This design was run with a modified .lib file in place of the original IHP SG13G2 PDK's. Gate delays, capacitances and power were changed (see the excerpt below), so these are not the results of the original IHP SG13G2. The PDK's .lef, .gds and wire RC files are unchanged.

<file path="config.mk">
export PLATFORM = ihp-sg13g2
export DESIGN_NAME = note_envelope
export DESIGN_NICKNAME = d
export VERILOG_FILES = /design/src/rtl/note_pkg.sv /design/src/rtl/envelope_channel.sv /design/src/rtl/note_envelope.sv
export SDC_FILE = /design/constraint.sdc
export NUM_CORES = 1
export LEC_CHECK = 0
export CORE_MARGIN = 18
export CORE_UTILIZATION = 55
export CTS_BUF_LIST = sg13g2_buf_8
export DETAILED_ROUTE_END_ITERATION = 16
export DONT_BUFFER_PORTS = 1
export GPL_TIMING_DRIVEN = 0
export LIB_FILES = /design/modified/sg13g2_stdcell_typ_1p20V_25C.lib
export PLACE_DENSITY = 0.71
export SETUP_SLACK_MARGIN = 0.05
export SYNTH_ARGS = -nofsm -noshare
export SYNTH_HDL_FRONTEND = slang
export SYNTH_SLANG_ARGS = --single-unit
</file>
<file path="constraint.sdc">
create_clock -name clk -period 3.6 [get_ports clk]
set_clock_uncertainty 0.05 [all_clocks]
set_input_delay 0.18 -clock clk [delete_from_list [all_inputs] [get_ports clk]]
set_output_delay 0.18 -clock clk [all_outputs]
set_load 0.05 [all_outputs]
</file>
<file path="src/rtl/note_pkg.sv">
// Shared packet layout and envelope state encoding for the note envelope stage.
package note_pkg;

  localparam int PACKET_SIZE = 24;
  localparam int TUNE_MSB    = 23;
  localparam int TUNE_LSB    = 8;
  localparam int VOL_MSB     = 7;

  typedef logic [PACKET_SIZE-1:0] packetType;

  typedef enum logic [2:0] {
    IDLE,
    ATTACK,
    DECAY,
    SUSTAIN,
    RELEASE
  } envState_t;

endpackage

</file>
<file path="src/rtl/envelope_channel.sv">
// One track's ADSR state machine, 8.8 envelope level and volume scaling.
module envelope_channel
  import note_pkg::*;
#(
  parameter logic [15:0] ATTACK_INC    = 16'd64,
  parameter logic [15:0] DECAY_DEC     = 16'd16,
  parameter logic [7:0]  SUSTAIN_LEVEL = 8'd192,
  parameter logic [15:0] RELEASE_DEC   = 16'd8
) (
  input  logic      clk,
  input  logic      reset,
  input  logic      wgEn,
  input  packetType note_in,
  output packetType env_out,
  output logic      active
);

  localparam logic [15:0] SUSTAIN_ENV = {SUSTAIN_LEVEL, 8'h00};

  envState_t   state, state_next, eff_state;
  logic [15:0] env, env_next;
  logic [15:0] tune_lat, tune_next;
  logic [7:0]  vol_lat, vol_next;

  logic [15:0] tune_in;
  logic [7:0]  vol_in;
  logic        note_on, gated, retrigger;
  logic [16:0] att_sum, dec_diff, rel_diff;

  logic [7:0]  env_hi;
  logic [8:0]  prod_top;
  logic [7:0]  vol_shaped;

  assign tune_in   = note_in[TUNE_MSB:TUNE_LSB];
  assign vol_in    = note_in[VOL_MSB:0];
  assign note_on   = (|tune_in) & (|vol_in);
  assign gated     = (state == ATTACK) || (state == DECAY) || (state == SUSTAIN);
  assign retrigger = note_on & ((state == IDLE) || (state == RELEASE) || (tune_in != tune_lat));

  // Bit 16 is carry for the add and borrow for the subtracts.
  assign att_sum  = {1'b0, env} + {1'b0, ATTACK_INC};
  assign dec_diff = {1'b0, env} - {1'b0, DECAY_DEC};
  assign rel_diff = {1'b0, env} - {1'b0, RELEASE_DEC};

  // The level update runs on the state chosen by this tick's gate decision,
  // so a fresh note already climbs on its first tick.
  always_comb begin
    state_next = state;
    eff_state  = state;
    env_next   = env;
    tune_next  = tune_lat;
    vol_next   = vol_lat;
    if (wgEn) begin
      if (retrigger) begin
        eff_state = ATTACK;
        tune_next = tune_in;
        vol_next  = vol_in;
      end else if (!note_on && gated) begin
        eff_state = RELEASE;
      end else if (note_on && gated) begin
        vol_next = vol_in;
      end
      state_next = eff_state;
      case (eff_state)
        ATTACK: begin
          if (att_sum[16] || (att_sum[15:0] == 16'hFFFF)) begin
            env_next   = 16'hFFFF;
            state_next = DECAY;
          end else begin
            env_next = att_sum[15:0];
          end
        end
        DECAY: begin
          if (dec_diff[16] || (dec_diff[15:0] < SUSTAIN_ENV)) begin
            env_next   = SUSTAIN_ENV;
            state_next = SUSTAIN;
          end else begin
            env_next = dec_diff[15:0];
          end
        end
        SUSTAIN: env_next = env;
        RELEASE: begin
          if (rel_diff[16] || (rel_diff[15:0] == 16'h0000)) begin
            env_next   = 16'h0000;
            state_next = IDLE;
          end else begin
            env_next = rel_diff[15:0];
          end
        end
        default: env_next = 16'h0000;
      endcase
    end
  end

  always_ff @(posedge clk or posedge reset) begin
    if (reset) begin
      state    <= IDLE;
      env      <= 16'h0000;
      tune_lat <= 16'h0000;
      vol_lat  <= 8'h00;
    end else begin
      state    <= state_next;
      env      <= env_next;
      tune_lat <= tune_next;
      vol_lat  <= vol_next;
    end
  end

  // Only product bits [15:7] matter: the high byte plus the rounding bit.
  assign env_hi   = env[15:8];
  assign prod_top = 9'(({8'h00, env_hi} * {8'h00, vol_lat}) >> 7);

  always_comb begin
    vol_shaped = vol_lat;
    if (env_hi != 8'hFF) begin
      vol_shaped = prod_top[8:1] + {7'b0, prod_top[0] & ~(&prod_top[8:1])};
    end
  end

  always_ff @(posedge clk or posedge reset) begin
    if (reset) begin
      env_out <= '0;
      active  <= 1'b0;
    end else begin
      env_out <= (state == IDLE) ? '0 : {tune_lat, vol_shaped};
      active  <= (state != IDLE);
    end
  end

endmodule

</file>
<file path="src/rtl/note_envelope.sv">
// Per-track ADSR envelope stage between the SPI receiver and the tone generators.
module note_envelope
  import note_pkg::*;
#(
  parameter int          NUM_TRACKS    = 4,
  parameter logic [15:0] ATTACK_INC    = 16'd64,
  parameter logic [15:0] DECAY_DEC     = 16'd16,
  parameter logic [7:0]  SUSTAIN_LEVEL = 8'd192,
  parameter logic [15:0] RELEASE_DEC   = 16'd8
) (
  input  logic                  clk,
  input  logic                  reset,
  input  logic                  wgEn,
  input  packetType             notePackets [NUM_TRACKS],
  output packetType             envPackets  [NUM_TRACKS],
  output logic [NUM_TRACKS-1:0] envActive
);

  for (genvar i = 0; i < NUM_TRACKS; i++) begin : g_track
    envelope_channel #(
      .ATTACK_INC   (ATTACK_INC),
      .DECAY_DEC    (DECAY_DEC),
      .SUSTAIN_LEVEL(SUSTAIN_LEVEL),
      .RELEASE_DEC  (RELEASE_DEC)
    ) u_channel (
      .clk    (clk),
      .reset  (reset),
      .wgEn   (wgEn),
      .note_in(notePackets[i]),
      .env_out(envPackets[i]),
      .active (envActive[i])
    );
  end

endmodule
</file>
<file path="ihp-sg13g2_excerpts/config.mk">
# From ihp-sg13g2/config.mk (excerpt)
# The design's config.mk overrides what is set with ?=.
export DONT_USE_CELLS += \
sg13g2_lgcp_1 \
sg13g2_sighold \
sg13g2_slgcp_1 \
sg13g2_dfrbp_2
export IO_PLACER_V ?= Metal2
export IO_PLACER_H ?= Metal3
export MIN_ROUTING_LAYER    ?= Metal2
export MAX_ROUTING_LAYER    ?= Metal5
</file>
<file path="ihp-sg13g2_excerpts/tech.lef">
# From ihp-sg13g2/lef/sg13g2_tech.lef (excerpt)
LAYER Metal1
  TYPE ROUTING ;
  DIRECTION HORIZONTAL ;
  PITCH 0.42 ;
  WIDTH 0.16 ;
END Metal1
LAYER Metal2
  TYPE ROUTING ;
  DIRECTION VERTICAL ;
  PITCH 0.48 ;
  WIDTH 0.20 ;
END Metal2
LAYER Metal3
  TYPE ROUTING ;
  DIRECTION HORIZONTAL ;
  PITCH 0.42 ;
  WIDTH 0.20 ;
END Metal3
LAYER Metal4
  TYPE ROUTING ;
  DIRECTION VERTICAL ;
  PITCH 0.48 ;
  WIDTH 0.20 ;
END Metal4
LAYER Metal5
  TYPE ROUTING ;
  DIRECTION HORIZONTAL ;
  PITCH 0.42 ;
  WIDTH 0.20 ;
END Metal5
# From ihp-sg13g2/lef/sg13g2_stdcell.lef (excerpt)
SITE CoreSite
  CLASS CORE ;
  SIZE 0.48 BY 3.78 ;
END CoreSite
</file>
<file path="ihp-sg13g2_excerpts/setRC.tcl">
# From ihp-sg13g2/setRC.tcl (excerpt)
# Resistance in kohm and capacitance in pF, per um of wire. Final timing uses extracted values instead.
set_layer_rc -layer Metal2 -resistance 2.53519E-03 -capacitance 1.69121E-04
set_layer_rc -layer Metal3 -resistance 1.54329E-03 -capacitance 1.82832E-04
set_layer_rc -layer Metal4 -resistance 6.31424E-04 -capacitance 1.66454E-04
set_layer_rc -layer Metal5 -resistance 6.84051E-04 -capacitance 8.57431E-05
set_wire_rc -signal -resistance 2.07259E-03 -capacitance 1.73072E-04
set_wire_rc -clock -resistance 2.48603E-03 -capacitance 1.44812E-04
</file>
<file path="ihp-sg13g2_excerpts/modified/cells.lib">
/* Modified .lib (not the original IHP SG13G2 values) */
/* An excerpt, not the whole library; the values are the modified ones that the flow read. It holds,
   for a selection of cell families, the type with the most instances after synthesis of the first
   run. Some cells of the worst setup path after layout of the first run are included. Some of that
   path's arcs have their delay table, with only the index points near the path's slews and loads.
   Where several tables fit an arc's edges, the slowest sets its delay; tables that set no delay on
   this path are left out. Further tables are examples, with their first few index points only.
   Other cells, attributes and tables are omitted. */
/* /design/modified/sg13g2_stdcell_typ_1p20V_25C.lib (modified) */
library (sg13g2_stdcell_typ_1p20V_25C) {
  delay_model : table_lookup;
  capacitive_load_unit (1,pf);
  leakage_power_unit : "1pW";
  time_unit : "1ns";
  voltage_unit : "1V";
  nom_voltage : 1.2;
  power_lut_template (POWER_7x7ds1) {
    variable_1 : input_transition_time;
    variable_2 : total_output_net_capacitance;
  }
  lu_table_template (TIMING_DELAY_7x7ds1) {
    variable_1 : input_net_transition;
    variable_2 : total_output_net_capacitance;
  }
  power_lut_template (passive_POWER_7x1ds1) {
    variable_1 : input_transition_time;
  }
  cell (sg13g2_a21oi_1) {
    area : 9.072;
    cell_leakage_power : 80.1339;
    pin (Y) {
      direction : "output";
      function : "!((A1*A2)+B1)";
      max_capacitance : 0.3;
    }
    pin (A1) {
      direction : "input";
      capacitance : 0.0022303;
    }
    pin (A2) {
      direction : "input";
      capacitance : 0.00225662;
    }
    pin (B1) {
      direction : "input";
      capacitance : 0.00212993;
    }
  }
  cell (sg13g2_a221oi_1) {
    area : 14.5152;
    pin (Y) {
      direction : "output";
      function : "!((A1*A2)+(B1*B2)+C1)";
      max_capacitance : 0.3;
      timing () {
        related_pin : "B1";
        timing_sense : negative_unate;
        timing_type : combinational;
        when : "(A1 * !A2 * B2 * !C1)";
        cell_rise (TIMING_DELAY_7x7ds1) {
          index_1 ("0.0186, 0.0966");
          index_2 ("0.001, 0.0234");
          values ( \
            "0.0849377, 0.263646", \
            "0.108673, 0.290096" \
          );
        }
      }
    }
    pin (A1) {
      direction : "input";
      capacitance : 0.00219525;
    }
    pin (A2) {
      direction : "input";
      capacitance : 0.00222183;
    }
    pin (B1) {
      direction : "input";
      capacitance : 0.00216415;
    }
    pin (B2) {
      direction : "input";
      capacitance : 0.00223524;
    }
    pin (C1) {
      direction : "input";
      capacitance : 0.00211337;
    }
  }
  cell (sg13g2_and2_1) {
    area : 9.072;
    cell_leakage_power : 93.5748;
    pin (X) {
      direction : "output";
      function : "(A*B)";
      max_capacitance : 0.3;
    }
    pin (A) {
      direction : "input";
      capacitance : 0.0022883;
    }
    pin (B) {
      direction : "input";
      capacitance : 0.00228251;
    }
  }
  cell (sg13g2_and3_2) {
    area : 12.7008;
    pin (X) {
      direction : "output";
      function : "(A*B*C)";
      max_capacitance : 0.6;
      timing () {
        related_pin : "B";
        timing_sense : positive_unate;
        timing_type : combinational;
        cell_rise (TIMING_DELAY_7x7ds1) {
          index_1 ("0.0186, 0.0966");
          index_2 ("0.001, 0.0468");
          values ( \
            "0.123516, 0.214245", \
            "0.156656, 0.24779" \
          );
        }
      }
    }
    pin (A) {
      direction : "input";
      capacitance : 0.00229901;
    }
    pin (B) {
      direction : "input";
      capacitance : 0.00227156;
    }
    pin (C) {
      direction : "input";
      capacitance : 0.00227506;
    }
  }
  cell (sg13g2_buf_1) {
    area : 7.2576;
    cell_leakage_power : 69.4997;
    pin (X) {
      direction : "output";
      function : "A";
      max_capacitance : 0.3;
    }
    pin (A) {
      direction : "input";
      capacitance : 0.00219549;
    }
  }
  cell (sg13g2_buf_2) {
    area : 9.072;
    pin (X) {
      direction : "output";
      function : "A";
      max_capacitance : 0.6;
      timing () {
        related_pin : "A";
        timing_sense : positive_unate;
        timing_type : combinational;
        cell_rise (TIMING_DELAY_7x7ds1) {
          index_1 ("0.0186, 0.0966, 0.174");
          index_2 ("0.001, 0.0468");
          values ( \
            "0.0560683, 0.126202", \
            "0.0935084, 0.164723", \
            "0.117733, 0.190429" \
          );
        }
      }
    }
    pin (A) {
      direction : "input";
      capacitance : 0.00254068;
    }
  }
  cell (sg13g2_dfrbpq_1) {
    area : 48.9888;
    cell_leakage_power : 433.939;
    pin (Q) {
      direction : "output";
      function : "IQ";
      max_capacitance : 0.3;
      timing () {
        related_pin : "CLK";
        timing_sense : non_unate;
        timing_type : rising_edge;
        cell_rise (TIMING_DELAY_7x7ds1) {
          index_1 ("0.0186, 0.0966");
          index_2 ("0.001, 0.0234");
          values ( \
            "0.110982, 0.157305", \
            "0.137657, 0.184388" \
          );
        }
      }
    }
    pin (CLK) {
      direction : "input";
      capacitance : 0.00216035;
      internal_power () {
        rise_power (passive_POWER_7x1ds1) {
          index_1 ("0.0186, 0.0966");
          values ( \
            "0.0167911, 0.016204" \
          );
        }
      }
    }
    pin (D) {
      direction : "input";
      capacitance : 0.0011073;
    }
    pin (RESET_B) {
      direction : "input";
      capacitance : 0.00396759;
    }
    ff (IQ,IQN) {
      clear : "RESET_B'";
      clocked_on : "CLK";
      next_state : "D";
    }
  }
  cell (sg13g2_inv_1) {
    area : 5.4432;
    cell_leakage_power : 40.322;
    pin (Y) {
      direction : "output";
      function : "!(A)";
      max_capacitance : 0.3;
      timing () {
        related_pin : "A";
        timing_sense : negative_unate;
        timing_type : combinational;
        cell_rise (TIMING_DELAY_7x7ds1) {
          index_1 ("0.0186, 0.0966, 0.174");
          index_2 ("0.001, 0.0234");
          values ( \
            "0.0148066, 0.0611258", \
            "0.02868, 0.0917129", \
            "0.0356107, 0.115942" \
          );
        }
      }
    }
    pin (A) {
      direction : "input";
      capacitance : 0.00260938;
    }
  }
  cell (sg13g2_mux2_1) {
    area : 18.144;
    cell_leakage_power : 142.877;
    pin (X) {
      direction : "output";
      function : "(!S*A0)+(S*A1)";
      max_capacitance : 0.3;
      timing () {
        related_pin : "A0";
        timing_sense : positive_unate;
        timing_type : combinational;
        cell_rise (TIMING_DELAY_7x7ds1) {
          index_1 ("0.0186, 0.0966, 0.174");
          index_2 ("0.001, 0.0234, 0.039");
          values ( \
            "0.0730967, 0.138437, 0.179507", \
            "0.105955, 0.171603, 0.212762", \
            "0.128315, 0.194789, 0.236081" \
          );
        }
      }
    }
    pin (A0) {
      direction : "input";
      capacitance : 0.00264152;
    }
    pin (A1) {
      direction : "input";
      capacitance : 0.00274038;
    }
    pin (S) {
      direction : "input";
      capacitance : 0.00479779;
    }
  }
  cell (sg13g2_nand2_1) {
    area : 7.2576;
    cell_leakage_power : 34.9356;
    pin (Y) {
      direction : "output";
      function : "!(A*B)";
      max_capacitance : 0.3;
      internal_power () {
        related_pin : "B";
        rise_power (POWER_7x7ds1) {
          index_1 ("0.0186, 0.0966");
          index_2 ("0.001, 0.0234, 0.039");
          values ( \
            "0.00337594, 0.00363128, 0.00358857", \
            "0.00311193, 0.00339569, 0.00340468" \
          );
        }
      }
    }
    pin (A) {
      direction : "input";
      capacitance : 0.00207787;
    }
    pin (B) {
      direction : "input";
      capacitance : 0.00214425;
    }
  }
  cell (sg13g2_nand2b_1) {
    area : 9.072;
    pin (Y) {
      direction : "output";
      function : "!(!A_N*B)";
      max_capacitance : 0.3;
      timing () {
        related_pin : "A_N";
        timing_sense : positive_unate;
        timing_type : combinational;
        cell_fall (TIMING_DELAY_7x7ds1) {
          index_1 ("0.0186, 0.0966");
          index_2 ("0.001, 0.0234");
          values ( \
            "0.0413492, 0.104733", \
            "0.0626063, 0.126381" \
          );
        }
      }
    }
    pin (A_N) {
      direction : "input";
      capacitance : 0.00161437;
    }
    pin (B) {
      direction : "input";
      capacitance : 0.00217827;
    }
  }
  cell (sg13g2_nor2_1) {
    area : 7.2576;
    cell_leakage_power : 73.8019;
    pin (Y) {
      direction : "output";
      function : "!(A+B)";
      max_capacitance : 0.3;
    }
    pin (A) {
      direction : "input";
      capacitance : 0.00325353;
    }
    pin (B) {
      direction : "input";
      capacitance : 0.00312339;
    }
  }
  cell (sg13g2_nor3_1) {
    area : 9.072;
    pin (Y) {
      direction : "output";
      function : "!(A+B+C)";
      max_capacitance : 0.3;
      timing () {
        related_pin : "C";
        timing_sense : negative_unate;
        timing_type : combinational;
        cell_fall (TIMING_DELAY_7x7ds1) {
          index_1 ("0.0186, 0.0966, 0.174");
          index_2 ("0.001, 0.0234");
          values ( \
            "0.0183754, 0.0564464", \
            "0.036516, 0.0919711", \
            "0.0460539, 0.118416" \
          );
        }
      }
    }
    pin (A) {
      direction : "input";
      capacitance : 0.00322175;
    }
    pin (B) {
      direction : "input";
      capacitance : 0.00323382;
    }
    pin (C) {
      direction : "input";
      capacitance : 0.00310167;
    }
  }
  cell (sg13g2_o21ai_1) {
    area : 9.072;
    cell_leakage_power : 116.509;
    pin (Y) {
      direction : "output";
      function : "!((A1+A2)*B1)";
      max_capacitance : 0.3;
      timing () {
        related_pin : "B1";
        timing_sense : negative_unate;
        timing_type : combinational;
        when : "(!A1 * A2)";
        cell_rise (TIMING_DELAY_7x7ds1) {
          index_1 ("0.0186, 0.0966");
          index_2 ("0.001, 0.0234");
          values ( \
            "0.0264734, 0.104902", \
            "0.0504919, 0.148729" \
          );
        }
      }
    }
    pin (A1) {
      direction : "input";
      capacitance : 0.00296696;
    }
    pin (A2) {
      direction : "input";
      capacitance : 0.00293973;
    }
    pin (B1) {
      direction : "input";
      capacitance : 0.00282447;
    }
  }
  cell (sg13g2_or2_1) {
    area : 9.072;
    cell_leakage_power : 64.3412;
    pin (X) {
      direction : "output";
      function : "(A+B)";
      max_capacitance : 0.3;
    }
    pin (A) {
      direction : "input";
      capacitance : 0.00170344;
    }
    pin (B) {
      direction : "input";
      capacitance : 0.00158501;
    }
  }
  cell (sg13g2_or3_1) {
    area : 12.7008;
    pin (X) {
      direction : "output";
      function : "(A+B+C)";
      max_capacitance : 0.3;
      timing () {
        related_pin : "C";
        timing_sense : positive_unate;
        timing_type : combinational;
        cell_fall (TIMING_DELAY_7x7ds1) {
          index_1 ("0.0186, 0.0966, 0.174");
          index_2 ("0.001, 0.0234, 0.039");
          values ( \
            "0.101376, 0.168624, 0.203191", \
            "0.127174, 0.195008, 0.229303", \
            "0.147929, 0.216939, 0.251658" \
          );
        }
      }
    }
    pin (A) {
      direction : "input";
      capacitance : 0.00179002;
    }
    pin (B) {
      direction : "input";
      capacitance : 0.00174406;
    }
    pin (C) {
      direction : "input";
      capacitance : 0.00165813;
    }
  }
  cell (sg13g2_xnor2_1) {
    area : 14.5152;
    cell_leakage_power : 120.756;
    pin (Y) {
      direction : "output";
      function : "!(A^B)";
      max_capacitance : 0.3;
      timing () {
        related_pin : "B";
        timing_sense : positive_unate;
        timing_type : combinational;
        when : "A";
        cell_fall (TIMING_DELAY_7x7ds1) {
          index_1 ("0.0186, 0.0966");
          index_2 ("0.001, 0.0234");
          values ( \
            "0.0669041, 0.151767", \
            "0.0966809, 0.183788" \
          );
        }
      }
      internal_power () {
        related_pin : "B";
        rise_power (POWER_7x7ds1) {
          index_1 ("0.0186, 0.0966, 0.174");
          index_2 ("0.001, 0.0234");
          values ( \
            "0.0128865, 0.012833", \
            "0.0123403, 0.0125957", \
            "0.0123493, 0.0126183" \
          );
        }
      }
    }
    pin (A) {
      direction : "input";
      capacitance : 0.00601532;
    }
    pin (B) {
      direction : "input";
      capacitance : 0.00544449;
    }
  }
}
</file>
(results with the modified .lib)
* Yosys cells after proc, flatten, opt, wreduce, memory -nomap -nowiden *
Index checks and enable logic that the tools add are counted.

storage, ports and cells
  flip-flop bits (word level) = 272
  logic and storage cells = 260

cells by class
  order comparisons = 4
  multipliers = 4
  eq/ne operators = 48
  add/subtract/negate cells = 16
  bitwise logic cells = 20
  reductions and logical operators = 80
  muxes and demuxes = 64

operators with widths
  cell                                                                  count
  16-bit one-hot mux with 4 select lines                                4
  16-bit 2-to-1 mux                                                     12
  8-bit 2-to-1 mux                                                      16
  24-bit 2-to-1 mux                                                     4
  3-bit 2-to-1 mux                                                      24
  16-bit by 7-bit adder with 17-bit output, second input constant       4
  16-bit by 4-bit subtractor with 17-bit output, second input constant  4
  16-bit by 5-bit subtractor with 17-bit output, second input constant  4
  16-bit == test, second input constant                                 4
  16-bit zero test                                                      4
  16-bit < comparator, second input constant                            4
  8-bit by 8-bit multiplier with 16-bit output                          4
  16-bit inequality test                                                4
  16-bit OR reduction                                                   4
  3-bit by 2-bit == test with 1-bit output, second input constant       16
  3-bit one-hot mux with 3 select lines                                 4
  8-bit by 1-bit adder with 8-bit output                                4
  8-bit inequality test, second input constant                          4
  8-bit AND reduction                                                   4
  8-bit OR reduction                                                    4
  1-bit logical OR                                                      28
  3-bit by 1-bit == test with 1-bit output, second input constant       8
  3-bit == test, second input constant                                  8
  2-bit AND reduction                                                   8
  other kinds (9)                                                       52

* Logic depth before layout (Yosys ltp) *
Gate-level depths: netlist of the first run.

  depth after elaboration = 10
  gate-level depth with buffers = 27
  gate-level depth less buffers = 18

* Hierarchy *
Synthesis of the first run repeated with hierarchy kept, for this count alone.

second synthesis, totals
  cells, all modules = 3,518
  area total of the unflattened synthesis = 46,205.5 sq um

modules (own cells, without submodules)
  module                                        seq. area each (sq um)  cells each  area an instance (sq um)  times used
  envelope_channel at g_track[1].u_channel ...  3,233.3                 876         11,604.0                  2
  envelope_channel at g_track[0].u_channel      3,233.3                 925         12,023.1                  1
  envelope_channel at g_track[3].u_channel      3,233.3                 841         10,974.5                  1

* Worst setup path after synthesis of the first run *
No wires, ideal clock.

  path type = register to register
  start = register g_track[0].u_channel.env[10]
  end = register g_track[0].u_channel.env_out[6]
  arrival = 2.375 ns
  path buffers = 5
  stages on the path, launching flop included = 24
  slack = 1.093 ns
  period minus slack after synthesis = 2.507 ns
  cell sequence = dfrbpq_1 -> buf_16 -> a22oi_1 -> o21ai_1 -> xnor2_1 -> or3_2 -> buf_8 -> and3_1 -> buf_2 -> or2_2 -> buf_8 -> xor2_1 -> o21ai_1 -> a21o_1 -> a221oi_1 -> or2_2 -> buf_8 -> nand3_1 -> a221oi_1 -> xnor2_1 -> nand2_2 -> xnor2_1 -> o21ai_1 -> and2_1

on the way
  word-level cells in the longest chain between the ends = 7

RTL lines
  element                                       RTL line                 source
  from (decl)                                   envelope_channel.sv:21   logic [15:0] env, env_next;
  from (signal assigned)                        envelope_channel.sv:103  env <= env_next;
  8-bit by 8-bit multiplier with 16-bit output  envelope_channel.sv:111  assign prod_top = 9'(({8'h00, env_hi} * {8'h00, vol_lat}) >> 7);
  8-bit AND reduction                           envelope_channel.sv:116  vol_shaped = prod_top[8:1] + {7'b0, prod_top[0] & ~(&prod_top[8:1])};
  1-bit NOT                                     envelope_channel.sv:116
  1-bit AND                                     envelope_channel.sv:116
  8-bit by 1-bit adder with 8-bit output        envelope_channel.sv:116
  8-bit 2-to-1 mux (*)                          envelope_channel.sv:115  if (env_hi != 8'hFF) begin
  24-bit 2-to-1 mux (*)                         envelope_channel.sv:125  env_out <= (state == IDLE) ? '0 : {tune_lat, vol_shaped};
  to (signal assigned)                          envelope_channel.sv:125
  to (decl)                                     envelope_channel.sv:14   output packetType env_out,

Mark *: on every way between the ends. The rest lies on a longest branch, timed or not.
A chain may end at the register's enable or synchronous reset.

* Final worst setup path of the first run *
  start = register g_track[2].u_channel.env[10]
  end = register g_track[2].u_channel.env_out[5]

on the way
  word-level cells in the longest chain between the ends = 7

RTL lines
  element                                       RTL line
  from (decl)                                   envelope_channel.sv:21
  from (signal assigned)                        envelope_channel.sv:103
  8-bit by 8-bit multiplier with 16-bit output  envelope_channel.sv:111
  8-bit AND reduction                           envelope_channel.sv:116
  1-bit NOT                                     envelope_channel.sv:116
  1-bit AND                                     envelope_channel.sv:116
  8-bit by 1-bit adder with 8-bit output        envelope_channel.sv:116
  8-bit 2-to-1 mux (*)                          envelope_channel.sv:115
  24-bit 2-to-1 mux (*)                         envelope_channel.sv:125
  to (signal assigned)                          envelope_channel.sv:125
  to (decl)                                     envelope_channel.sv:14

Marks and branches as above.

* Use of the excerpt's cells after synthesis of the first run *
instances and area
  cell type                      count  area of all instances (sq um)
  nand2_1                        450    3,265.9
  buf_1                          304    2,206.3
  o21ai_1                        299    2,712.5
  xnor2_1                        281    4,078.8
  dfrbpq_1                       264    12,933.0
  nor2_1                         253    1,836.2
  a21oi_1                        237    2,150.1
  and2_1                         117    1,061.4
  inv_1                          116    631.4
  mux2_1                         104    1,887.0
  nor3_1                         91     825.6
  nand2b_1                       75     680.4
  or2_1                          69     626.0
  a221oi_1                       53     769.3
  buf_2                          47     426.4
  or3_1                          22     279.4
  and3_2                         1      12.7
  types not in the excerpt (21)  711    8,526.4
  total                          3,494  44,908.7

* Worst setup path after layout of the first run, arc by arc *
Extracted parasitics: loads include the wires, and delays are computed at the effective capacitance, not at the whole load.

start of the path
  path type = register to register
  clock arrival at the launching flip-flop = 0.2983 ns

arc by arc
  cell type      timing arc  edge in and out  input wire delay (ns)  input slew (ns)  load capacitance (pF)  arc delay (ns)  output arrival (ns)
  dfrbpq_1       CLK->Q      rise->rise       0.0000                 0.0327           0.0088                 0.1320          0.4304
  buf_8          A->X        rise->rise       0.0000                 0.0324           0.0341                 0.0755          0.5059
  buf_8          A->X        rise->rise       0.0002                 0.0300           0.0095                 0.0647          0.5708
  buf_1          A->X        rise->rise       0.0000                 0.0189           0.0412                 0.1647          0.7356
  buf_2          A->X        rise->rise       0.0003                 0.1731           0.0159                 0.1410          0.8770
  buf_1          A->X        rise->rise       0.0000                 0.0478           0.0364                 0.1642          1.0412
  a21oi_1        A1->Y       rise->fall       0.0001                 0.1536           0.0079                 0.1065          1.1478
  o21ai_1        A1->Y       fall->rise       0.0001                 0.0748           0.0040                 0.1100          1.2578
  nand4_1        C->Y        rise->fall       0.0000                 0.0793           0.0072                 0.0985          1.3564
  xnor2_1        B->Y        fall->fall       0.0001                 0.0755           0.0087                 0.1183          1.4747
  nand2b_1       A_N->Y      fall->fall       0.0001                 0.0747           0.0039                 0.0648          1.5396
  a221oi_1       B1->Y       fall->rise       0.0000                 0.0252           0.0036                 0.1081          1.6478
  (+4 left out)  n/a         n/a              n/a                    n/a              n/a                    n/a             n/a
  o21ai_1        B1->Y       fall->rise       0.0001                 0.0707           0.0052                 0.0596          2.3855
  buf_4          A->X        rise->rise       0.0000                 0.0936           0.0240                 0.1299          2.5155
  and3_2         B->X        rise->rise       0.0005                 0.0422           0.0087                 0.1487          2.6647
  buf_8          A->X        rise->rise       0.0000                 0.0465           0.0165                 0.0755          2.7402
  nor3_1         C->Y        rise->fall       0.0002                 0.0228           0.0032                 0.0232          2.7636
  or3_1          C->X        fall->fall       0.0000                 0.0252           0.0037                 0.1118          2.8754
  a21o_1         B1->X       fall->fall       0.0000                 0.0322           0.0050                 0.0955          2.9709
  buf_4          A->X        fall->fall       0.0000                 0.0290           0.0229                 0.0825          3.0534
  xor2_1         A->X        fall->rise       0.0005                 0.0315           0.0082                 0.0985          3.1525
  xnor2_1        A->Y        rise->rise       0.0001                 0.0864           0.0028                 0.0981          3.2507
  nand2_1        B->Y        rise->fall       0.0000                 0.0596           0.0036                 0.0394          3.2901
  a21oi_1        A2->Y       fall->rise       0.0000                 0.0307           0.0068                 0.0832          3.3734

end of the path
  arrival = 3.3735 ns
  required time = 3.7552 ns
  slack = 0.3817 ns

(results with the modified .lib)
==> results of run 1 <==
## registers in the layout, summed over array words and instances, names as in the netlist
register / count
g_track.u_channel.env_out: 96
g_track.u_channel.tune_lat: 64
g_track.u_channel.env: 56
g_track.u_channel.vol_lat: 32
g_track.u_channel.state: 12
g_track.u_channel.active: 4
## area by class of cell
| class | instances | area [sq um] |
|---|---|---|
| fillers | 4323 | 31700 |
| multi-input cells | 2711 | 27700 |
| flip-flops and latches | 264 | 12900 |
| plain buffers | 403 | 3690 |
| repair buffers | 291 | 2980 |
| clock buffers | 50 | 1180 |
| inverters | 116 | 631 |
| clock inverters | 4 | 23.6 |
## per-stage QoR
step | area [sq um] | utilization, % | total power, mW | setup slack [ns]
floorplan | 44900 | - | 20.3 | 0.823
global placement | 44900 | 55.6 | 22.0 | -0.416
detailed placement | 46300 | 57.3 | 22.6 | 0.438
CTS | 49100 | 60.7 | 24.8 | 0.417
global route | 49100 | 60.7 | 26.5 | 0.181
finish | 49100 | 60.7 | 24.9 | 0.382
## power groups by stage
stage	clock network, mW	registers, mW	logic [mW]
after global routing	2.17	7.91	16.4
final	2.04	7.88	15.0
after floorplan	0	7.91	12.4
after global placement	0	8.01	14.0
after CTS	2.05	7.89	14.9
after detailed placement	0	7.94	14.7
## timing repair
item | 4_1_cts | 5_1_grt
endpoints found under the hold margin | 96 | 0
hold buffers | 96 | 0
resized for setup | 0 | 0
## kinds of logic (layout without fill, tap and decap cells)
family / after synthesis / count (layout)
xor+xnor: 403 / 403
mux: 104 / 104
flops: 264 / 264
simple gates: 1472 / 1472
buf+inv: 519 / 864
compound gates: 732 / 732
## path summary, 6_finish.rpt
| check | to | slack (ns) | startpoint | depth (start not counted) |
|---|---|---|---|---|
| setup / recovery | g_track[2].u_channel.env_out[5] | 0.38 | g_track[2].u_channel.env[10] | 27 |
| hold / removal | g_track[3].u_channel.env_out[10] | 0.16 | g_track[3].u_channel.tune_lat[2] | 1 |
| setup reg to reg | g_track[2].u_channel.env_out[5] | 0.38 | g_track[2].u_channel.env[10] | 27 |
| hold reg to reg | g_track[3].u_channel.env_out[10] | 0.16 | g_track[3].u_channel.tune_lat[2] | 1 |
| max in group asynchronous | g_track[0].u_channel.env_out[11] | 1.94 | reset | 8 |
| min in group asynchronous | g_track[3].u_channel.vol_lat[6] | 0.32 | reset | 3 |
## layer usage
metal | routed length [um] | share of wire [%] | vias up | track usage, %
Metal5 | 28 | 0.028 | - | 0
Metal4 | 6400 | 6.3 | 12 | 0.379
Metal1 | - | - | 12549 | -
Metal3 | 44300 | 44 | 1130 | 19.5
Metal2 | 50900 | 50 | 11599 | 31.8
## layout by cell type (no fill, tap or decap), types with 3 or more instances in the layout
cell type / instances
buf_4: 23
nand2_2: 6
buf_1: 499
nor3_1: 91
xnor2_1: 281
nor2_1: 253
nand4_1: 70
dlygate4sd3_1: 96
xor2_1: 122
a221oi_1: 53
or4_1: 3
a22oi_1: 82
nand3_1: 94
or2_1: 69
nand3b_1: 22
buf_2: 47
and4_1: 8
nand2_1: 450
nor2b_1: 120
mux2_1: 104
buf_8: 77
or3_1: 22
inv_1: 119
nand2b_1: 75
and2_1: 117
o21ai_1: 299
a21oi_1: 237
a21o_1: 59
dfrbpq_1: 264
and3_1: 16
nor4_1: 49
==> flow_summary_export.csv, run 1 <==
group,metric,value,unit
outcome,status,"finished, final reports clean",
floorplan,die_w,322,um
floorplan,rows,75,
setup_path,required,3.76,ns
timing,finalHoldViolations,0,
layout,final_cells,3839,
power_and_ir_drop,netSwitchingPower,7.96,mW
layout,area_growth,9.32,%
synth,synth_top_area_share,28.8,%
global_routing,grt_pass1_wl,160000,um
synth,synth.yosys.seq_area_share,28.8,%
floorplan,io_pins,199,
setup_path,crit_family,"buffers and inverters",
setup_path,cp_max_fo,8,
placed_design,place.gp.congestion,0.548,
power_and_ir_drop,p_int,17.0,mW
setup_path,start_kind,"flop",
cts,post-cts-setup-buffers,0,
placed_design,place_hpwl,78700,um
floorplan,start_util,55.6,%
layout,num_antenna_cells,0,
route,drt_iter0_drc,1880,
cts,cts_root_buf,"buf_8",
cts,cts.path.max_buffers,3,
synth,synth_fp_nets,3593,
synth,synth_common_cells,"nand2_1, buf_1, o21ai_1",
power_and_ir_drop,vdd_drop_max,26.7,mV
route,viasPerCell,6.59,
job,maxCapViolCount,0,
cts,tritoncts,"built",
setup_path,crit_arrival,3.37,ns
global_routing,grtUsageTotal,12.6,%
global_routing,antenna_found_initial,2,
synth,syn-instance-count,3494,
synth,synth_area_leader_cell,"dfrbpq_1",
floorplan,core_area,80800,sq um
layout,nets,3929,
power_and_ir_drop,p_per_area,508,nW/um^2
floorplan,die_y,322,um
synth,netlist_area,44900,sq um
synth,ys_warn_count,1,
cts,cts.sinks,264,
synth,synth-seq-cells,264,
power_and_ir_drop,p_leak,1130,nW
floorplan,nWellTaps,0,
global_routing,grt_overflow,0,
timing,setup_viol,0,
timing,slew_viol_final,0,
cts,clock_latency,0.31,ns
timing,max_freq,311,MHz
setup_path,path_class,"flop to flop",
synth,synth_xor_area_share,13.0,%
route,drc_errors,0,
synth,yosys.cell_types.count,38,
cts,cts_inserted_buffers,43,
setup_path,path_buf_inv,9,
route,ant_nets,0,
hold_path,hp-class,"flop to flop",
setup_path,cp_slowest_cell,"nor4_1",
power_and_ir_drop,netSwitchingFraction,32.0,%
synth,synth_area_leaders,"dfrbpq_1, xnor2_1, nand2_1",
synth,synthFlopType,"dfrbpq_1",
route,wl_per_cell,26.5,um
synth,avgSynthCellArea,12.9,sq um
placed_design,dp.cells,3689,
cts,htree_num_levels,3,
timing,tightest_slew,0.477,ns
global_routing,grt_pass1_vias,24224,
global_routing,grt_start_max_net_pins,9,
timing,fanout_violations,0,
timing,whs,0.158,ns
timing,grt_setup_unrepaired,"false",
power_and_ir_drop,pwr-share-seq,31.6,%
timing,post-route-min-period,3.22,ns
route,finalWirelength,102000,um
synth,synth-compound-area-share,16.3,%
layout,layout-drive-gt1-share,4.30,%
timing,finalSetupTns,0,ns
synth,synth-simple-area-share,28.1,%
power_and_ir_drop,pwr-share-clk,8.2,%
synth,synth_comb_area_leader,"simple AND/OR/NAND/NOR gates",
setup_path,max_stage_delay,0.40,ns
synth,synth_mux_area_share,4.20,%
synth,synthMostInstantiatedCell,"nand2_1",
floorplan,die-area,104000,sq um
route,vias,25290,
power_and_ir_drop,power_frac_comb,60.2,%
timing,period_share,89.4,%
cts,clkTransAtPathRegs,0.04,ns
timing,slew_headroom,81.0,%
setup_path,endpoint_kind,"flop",
placed_design,portBuffers,0,
route,drtPass1Iterations,5,
(Power assumes the default switching activity.)
==> run 2: changes to the inputs <==
MAX_ROUTING_LAYER = Metal4   (was unset)
PLACE_DENSITY = 0.78   (was 0.71)
(results with the modified .lib)
==> flow_summary_export.csv, run 2 (synthesis results as in run 1) <==
group,metric,value,unit
setup_path,crit_family,"simple AND/OR/NAND/NOR gates",
floorplan,start_util,55.6,%
layout,final_cell_mix,"buf_1, nand2_1, o21ai_1, xnor2_1, dfrbpq_1",
layout,fin_util,60.7,%
setup_path,max_stage_delay,0.36,ns
layout,area_growth,9.31,%
floorplan,rows,75,
setup_path,required,3.77,ns
cts,clock_latency,0.31,ns
cts,tritoncts,"built",
timing,post-route-min-period,3.12,ns
placed_design,dp.cells,3684,
global_routing,grt_start_max_net_pins,9,
placed_design,place.gp.congestion,0.659,
route,ant_nets,0,
power_and_ir_drop,power_frac_comb,60.0,%
timing,tightest_slew,0.407,ns
route,finalWirelength,102000,um
floorplan,die_y,322,um
layout,fill_cells,4416,
layout,nets,3925,
power_and_ir_drop,netSwitchingPower,7.82,mW
job,maxCapViolCount,0,
layout,final_common_cell,"buf_1",
timing,grt_setup_unrepaired,"false",
layout,final_cells,3841,
route,vias,24588,
route,drtPass1Iterations,5,
power_and_ir_drop,p_per_area,504,nW/um^2
cts,cts_root_buf,"buf_8",
power_and_ir_drop,netSwitchingFraction,31.6,%
timing,period_share,86.8,%
layout,reg_top3,"g_track.u_channel.env_out: 96 flops, g_track.u_channel.tune_lat: 64 flops, g_track.u_channel.env: 56 flops",
layout,regMostFlops,"g_track.u_channel.env_out",
timing,slew_viol_final,0,
global_routing,grt_pass1_vias,23973,
cts,cts.sinks,264,
timing,fanout_violations,0,
global_routing,grt_pass1_wl,159000,um
cts,cts.path.max_buffers,3,
global_routing,antenna_found_initial,2,
setup_path,endpoint_kind,"flop",
hold_path,hp-class,"input port to flop",
placed_design,place_hpwl,77100,um
route,viasPerCell,6.40,
power_and_ir_drop,p_total,24.8,mW
setup_path,cp_slowest_cell,"nor4_1",
floorplan,die_w,322,um
power_and_ir_drop,vdd_drop_max,14.7,mV
floorplan,nWellTaps,0,
layout,layout-drive-gt1-share,4.38,%
placed_design,post_dp_cell_area,46300,sq um
route,wl_per_cell,26.5,um
layout,design_area,49100,sq um
setup_path,path_class,"flop to flop",
setup_path,start_kind,"flop",
global_routing,grtUsageTotal,17.5,%
global_routing,grt_overflow,0,
timing,slew_headroom,83.8,%
layout,largest_reg_flops,96,
placed_design,portBuffers,0,
power_and_ir_drop,pwr-share-clk,8.2,%
outcome,status,"finished, final reports clean",
timing,setup_viol,0,
power_and_ir_drop,p_leak,1130,nW
cts,cts_resized,0,
floorplan,die-area,104000,sq um
setup_path,crit_arrival,3.29,ns
timing,max_freq,320,MHz
timing,finalHoldViolations,0,
power_and_ir_drop,pwr-share-seq,31.8,%
cts,clkTransAtPathRegs,0.03,ns
floorplan,core_area,80800,sq um
floorplan,io_pins,199,
cts,htree_num_levels,3,
setup_path,path_buf_inv,9,
cts,cts_inserted_buffers,44,
route,drt_iter0_drc,1728,
setup_path,cp_max_fo,8,
power_and_ir_drop,p_int,16.9,mW
route,drc_errors,0,
[run 2: changes by cell type in the layout (fill, tap and decap cells not counted)]
| cell | before | now |
|---|---|---|
| buf_8 | 77 | 76 |
| inv_4 | 0 | 1 |
| antennanp | 0 | 4 |
| buf_1 | 499 | 494 |
| inv_2 | 1 | 4 |
[run 2: through the flow]
| step | hold WS (ns) | setup TNS [ns] | setup slack (ns) |
|---|---|---|---|
| 5_1_grt | 0.163 | 0 | 0.154 |
| 3_5_place_dp | 0.153 | 0 | 0.492 |
| 3_3_place_gp | 0.150 | -106.65 | -0.487 |
| 2_1_floorplan | 0.139 | 0 | 0.823 |
| 6_report | 0.153 | 0 | 0.476 |
| 4_1_cts | 0.118 | 0 | 0.477 |
[run 2: tightest hold or removal path, stage by stage]
cell and delay (ns):
xnor2_1 0.04, nand4_1 0.04, nor4_1 0.06, nand3_1 0.04, nor2_1 0.04, a21oi_1 0.04
o21ai_1 0.05
[run 2: per-layer routing]
| metal | global-route usage [%] | wire, um |
|---|---|---|
| Metal2 | 31.0 | 51000 |
| Metal3 | 20.2 | 45200 |
| Metal5 | - | 0 |
| Metal4 | 0.725 | 5420 |
[run 2: what timing repair did]
action                     4_1_cts  5_1_grt
hold buffers                    96        0
setup buffers                    0        0
hold endpoints to repair        96        0
setup endpoints to repair        0        0
[run 2: cell type report]
cell class / instances / area, sq um / area share [%]
antenna: 4 / 21.8 / 0.0444
buffer: 403 / 3690 / 7.52
clock buffer: 49 / 1160 / 2.35
clock inverter: 8 / 56.2 / 0.115
inverter: 116 / 631 / 1.29
multi-input combinational: 2711 / 27700 / 56.3
sequential: 264 / 12900 / 26.3
timing repair buffer: 286 / 2950 / 6.00
[run 2: path summary, 6_finish.rpt]
check                                            startpoint                                end  slack, ns  cells after the start
min in group asynchronous                             reset    g_track[3].u_channel.env_out[7]       0.23                      2
min reg2reg                g_track[0].u_channel.tune_lat[9]   g_track[0].u_channel.env_out[17]       0.15                      1
max in group asynchronous                             reset  g_track[3].u_channel.tune_lat[12]       2.31                      6
min                                         notePackets[94]       g_track[0].u_channel.env[15]       0.15                      7
max                            g_track[2].u_channel.env[10]    g_track[2].u_channel.env_out[6]       0.48                     27
max reg2reg                    g_track[2].u_channel.env[10]    g_track[2].u_channel.env_out[6]       0.48                     27
[run 2: power groups by stage]
stage	logic (mW)	registers [mW]	clock network, mW
global placement	14.1	8.01	0
CTS	14.7	7.89	2.04
finish	14.9	7.88	2.03
detailed placement	14.6	7.93	0
floorplan	12.4	7.91	0
global route	16.3	7.91	2.16
==> run 3: changes to the inputs <==
ABC_AREA = 1   (was unset)
(results with the modified .lib)
==> flow_summary_export.csv, run 3 <==
group,metric,value,unit
outcome,status,"finished, final reports clean",
layout,nets,4625,
synth,synth.yosys.seq_area_share,27.5,%
cts,cts_root_buf,"buf_8",
power_and_ir_drop,p_per_area,455,nW/um^2
route,vias,26337,
synth,synth-seq-cells,264,
route,finalWirelength,98800,um
floorplan,die_y,328,um
floorplan,io_pins,199,
route,drtPass1Iterations,5,
cts,cts.path.max_buffers,3,
layout,num_antenna_cells,0,
route,wl_per_cell,21.8,um
floorplan,start_util,55.3,%
timing,fin_ws,1.39,ns
cts,tritoncts,"built",
synth,synth_top_area_share,27.5,%
setup_path,max_stage_delay,0.20,ns
synth,avgSynthCellArea,11.1,sq um
synth,netlist_area,47000,sq um
job,maxCapViolCount,0,
setup_path,cp_slowest_cell,"buf_1",
hold_path,hold_end,"g_track[1].u_channel.env_out[10]",
setup_path,required,3.78,ns
timing,finalHoldViolations,0,
placed_design,portBuffers,0,
synth,synth_common_cells,"nand2_1, inv_1, nand3_1",
route,viasPerCell,5.81,
timing,setup_viol,0,
setup_path,r2r_start,"g_track[2].u_channel.vol_lat[6]",
placed_design,dp.cells,4384,
timing,tightest_slew,0.268,ns
power_and_ir_drop,p_total,23.1,mW
cts,clock_latency,0.32,ns
synth,ys_warn_count,1,
setup_path,worst_r2r_path_depth,36,
setup_path,cp_max_fo,8,
hold_path,hp-class,"flop to flop",
cts,clkTransAtPathRegs,0.03,ns
layout,final_cell_mix,"nand2_1, inv_1, nand3_1, dfrbpq_1, buf_1",
timing,grt_setup_unrepaired,"false",
cts,cts.sinks,264,
synth,synthFlopType,"dfrbpq_1",
synth,synth_area_leader_cell,"dfrbpq_1",
placed_design,place.gp.congestion,0.653,
setup_path,endpoint_kind,"flop",
route,metal3_length,42300,um
hold_path,hp-start,"g_track[1].u_channel.tune_lat[2]",
cts,post-cts-setup-buffers,0,
route,drc_errors,0,
layout,fin_util,59.8,%
layout,largest_reg_flops,96,
route,dr_wl_metal4,5600,um
synth,yosys.cell_types.count,34,
cts,htree_num_levels,3,
layout,layout-drive-gt1-share,9.17,%
route,drt_iter0_drc,1418,
power_and_ir_drop,vdd_drop_max,46.8,mV
setup_path,r2r-end,"g_track[2].u_channel.env_out[7]",
power_and_ir_drop,p_leak,1150,nW
layout,reg_top3,"g_track.u_channel.env_out: 96 flops, g_track.u_channel.tune_lat: 64 flops, g_track.u_channel.env: 56 flops",
timing,whs,0.127,ns
layout,final_cells,4536,
layout,area_growth,8.09,%
floorplan,die-area,108000,sq um
hold_path,whs_path_depth,2,
setup_path,path_class,"flop to flop",
timing,slew_viol_final,0,
synth,synth_area_leaders,"dfrbpq_1, nand2_1, nand3_1",
floorplan,rows,77,
global_routing,grt_overflow,0,
floorplan,core_area,84900,sq um
global_routing,grt_start_max_net_pins,9,
setup_path,r2r_setup_slack,1.39,ns
timing,slew_headroom,89.3,%
global_routing,antenna_found_initial,0,
synth,synth_fp_nets,4343,
floorplan,nWellTaps,0,
layout,final_common_cell,"nand2_1",
global_routing,grt_pass1_vias,25532,
route,metal2_length,50800,um
placed_design,pre_cts_ws,1.41,ns
synth,synthMostInstantiatedCell,"nand2_1",
timing,period_share,61.5,%
timing,fanout_violations,0,
synth,syn-instance-count,4244,
floorplan,die_w,328,um
global_routing,grtUsageTotal,16.4,%
route,ant_nets,0,
timing,max_freq,452,MHz
cts,cts_inserted_buffers,44,
global_routing,grt_pass1_wl,158000,um
setup_path,crit_arrival,2.40,ns
setup_path,start_kind,"flop",
placed_design,place_hpwl,77400,um
layout,regMostFlops,"g_track.u_channel.env_out",
layout,fill_cells,4843,
timing,post-route-min-period,2.21,ns
-- run 3: logic make-up after synthesis --
group / Yosys count / synth area share (%)
AO/OA/AOI/OAI: 355 / 7.55
XOR/XNOR: 133 / 4.11
buffers and inverters: 984 / 15.6
flip-flops: 264 / 27.5
multiplexers: 58 / 2.24
AND/OR/NAND/NOR: 2450 / 42.9
-- run 3: worst max path at each step --
stage | from | end | slack (ns) | cells past startpoint
5_1_grt | g_track[2].u_channel.vol_lat[6] | g_track[2].u_channel.env_out[7] | 1.21 | 36
2_1_floorplan | reset | g_track[0].u_channel.active | 0.82 | 1
4_1_cts | g_track[2].u_channel.vol_lat[6] | g_track[2].u_channel.env_out[7] | 1.39 | 36
3_3_place_gp | reset | g_track[0].u_channel.env_out[16] | -0.56 | 1
6_report | g_track[2].u_channel.vol_lat[6] | g_track[2].u_channel.env_out[7] | 1.39 | 36
3_5_place_dp | g_track[2].u_channel.vol_lat[6] | g_track[2].u_channel.env_out[6] | 1.41 | 37
-- run 3: metal layers --
metal	global-route usage [%]	up-vias	part of all wire (%)
Metal5	-	-	0
Metal4	0.908	0	5.7
Metal3	18.6	753	43
Metal2	29.2	11706	51
Metal1	-	13878	-
-- run 3: through the flow --
step | TNS, ns | cell area (sq um)
after floorplan | 0 | 47000
after global placement | -108.03 | 47000
after detailed placement | 0 | 48000
after CTS | 0 | 50800
after global routing | 0 | 50800
final | 0 | 50800
-- run 3: final cells by class --
class	instances	area [sq um]	share of cell area, %
inverters	708	3920	7.71
clock inverters	6	39.9	0.0786
plain buffers	276	3430	6.76
multi-input cells	2996	26700	52.6
clock buffers	50	1180	2.32
flip-flops and latches	264	12900	25.5
repair buffers	236	2580	5.09
-- run 3: timing repair --
| action | CTS | global route |
|---|---|---|
| gates resized for setup | 0 | 0 |
| endpoints found under the hold margin | 96 | 0 |
| hold buffers | 96 | 0 |
-- run 3: report_power, final --
group | internal, mW | switching [mW]
sequential | 7.28 | 0.565
clock | 1.30 | 0.757
combinational | 7.57 | 5.61
-- run 3: worst max-delay path, delay by kind of cell (launching register included) --
family | cells | cell delay, ns
AND/OR/NAND/NOR | 22 | 0.93
flip-flops | 1 | 0.15
buffers and inverters | 14 | 0.97
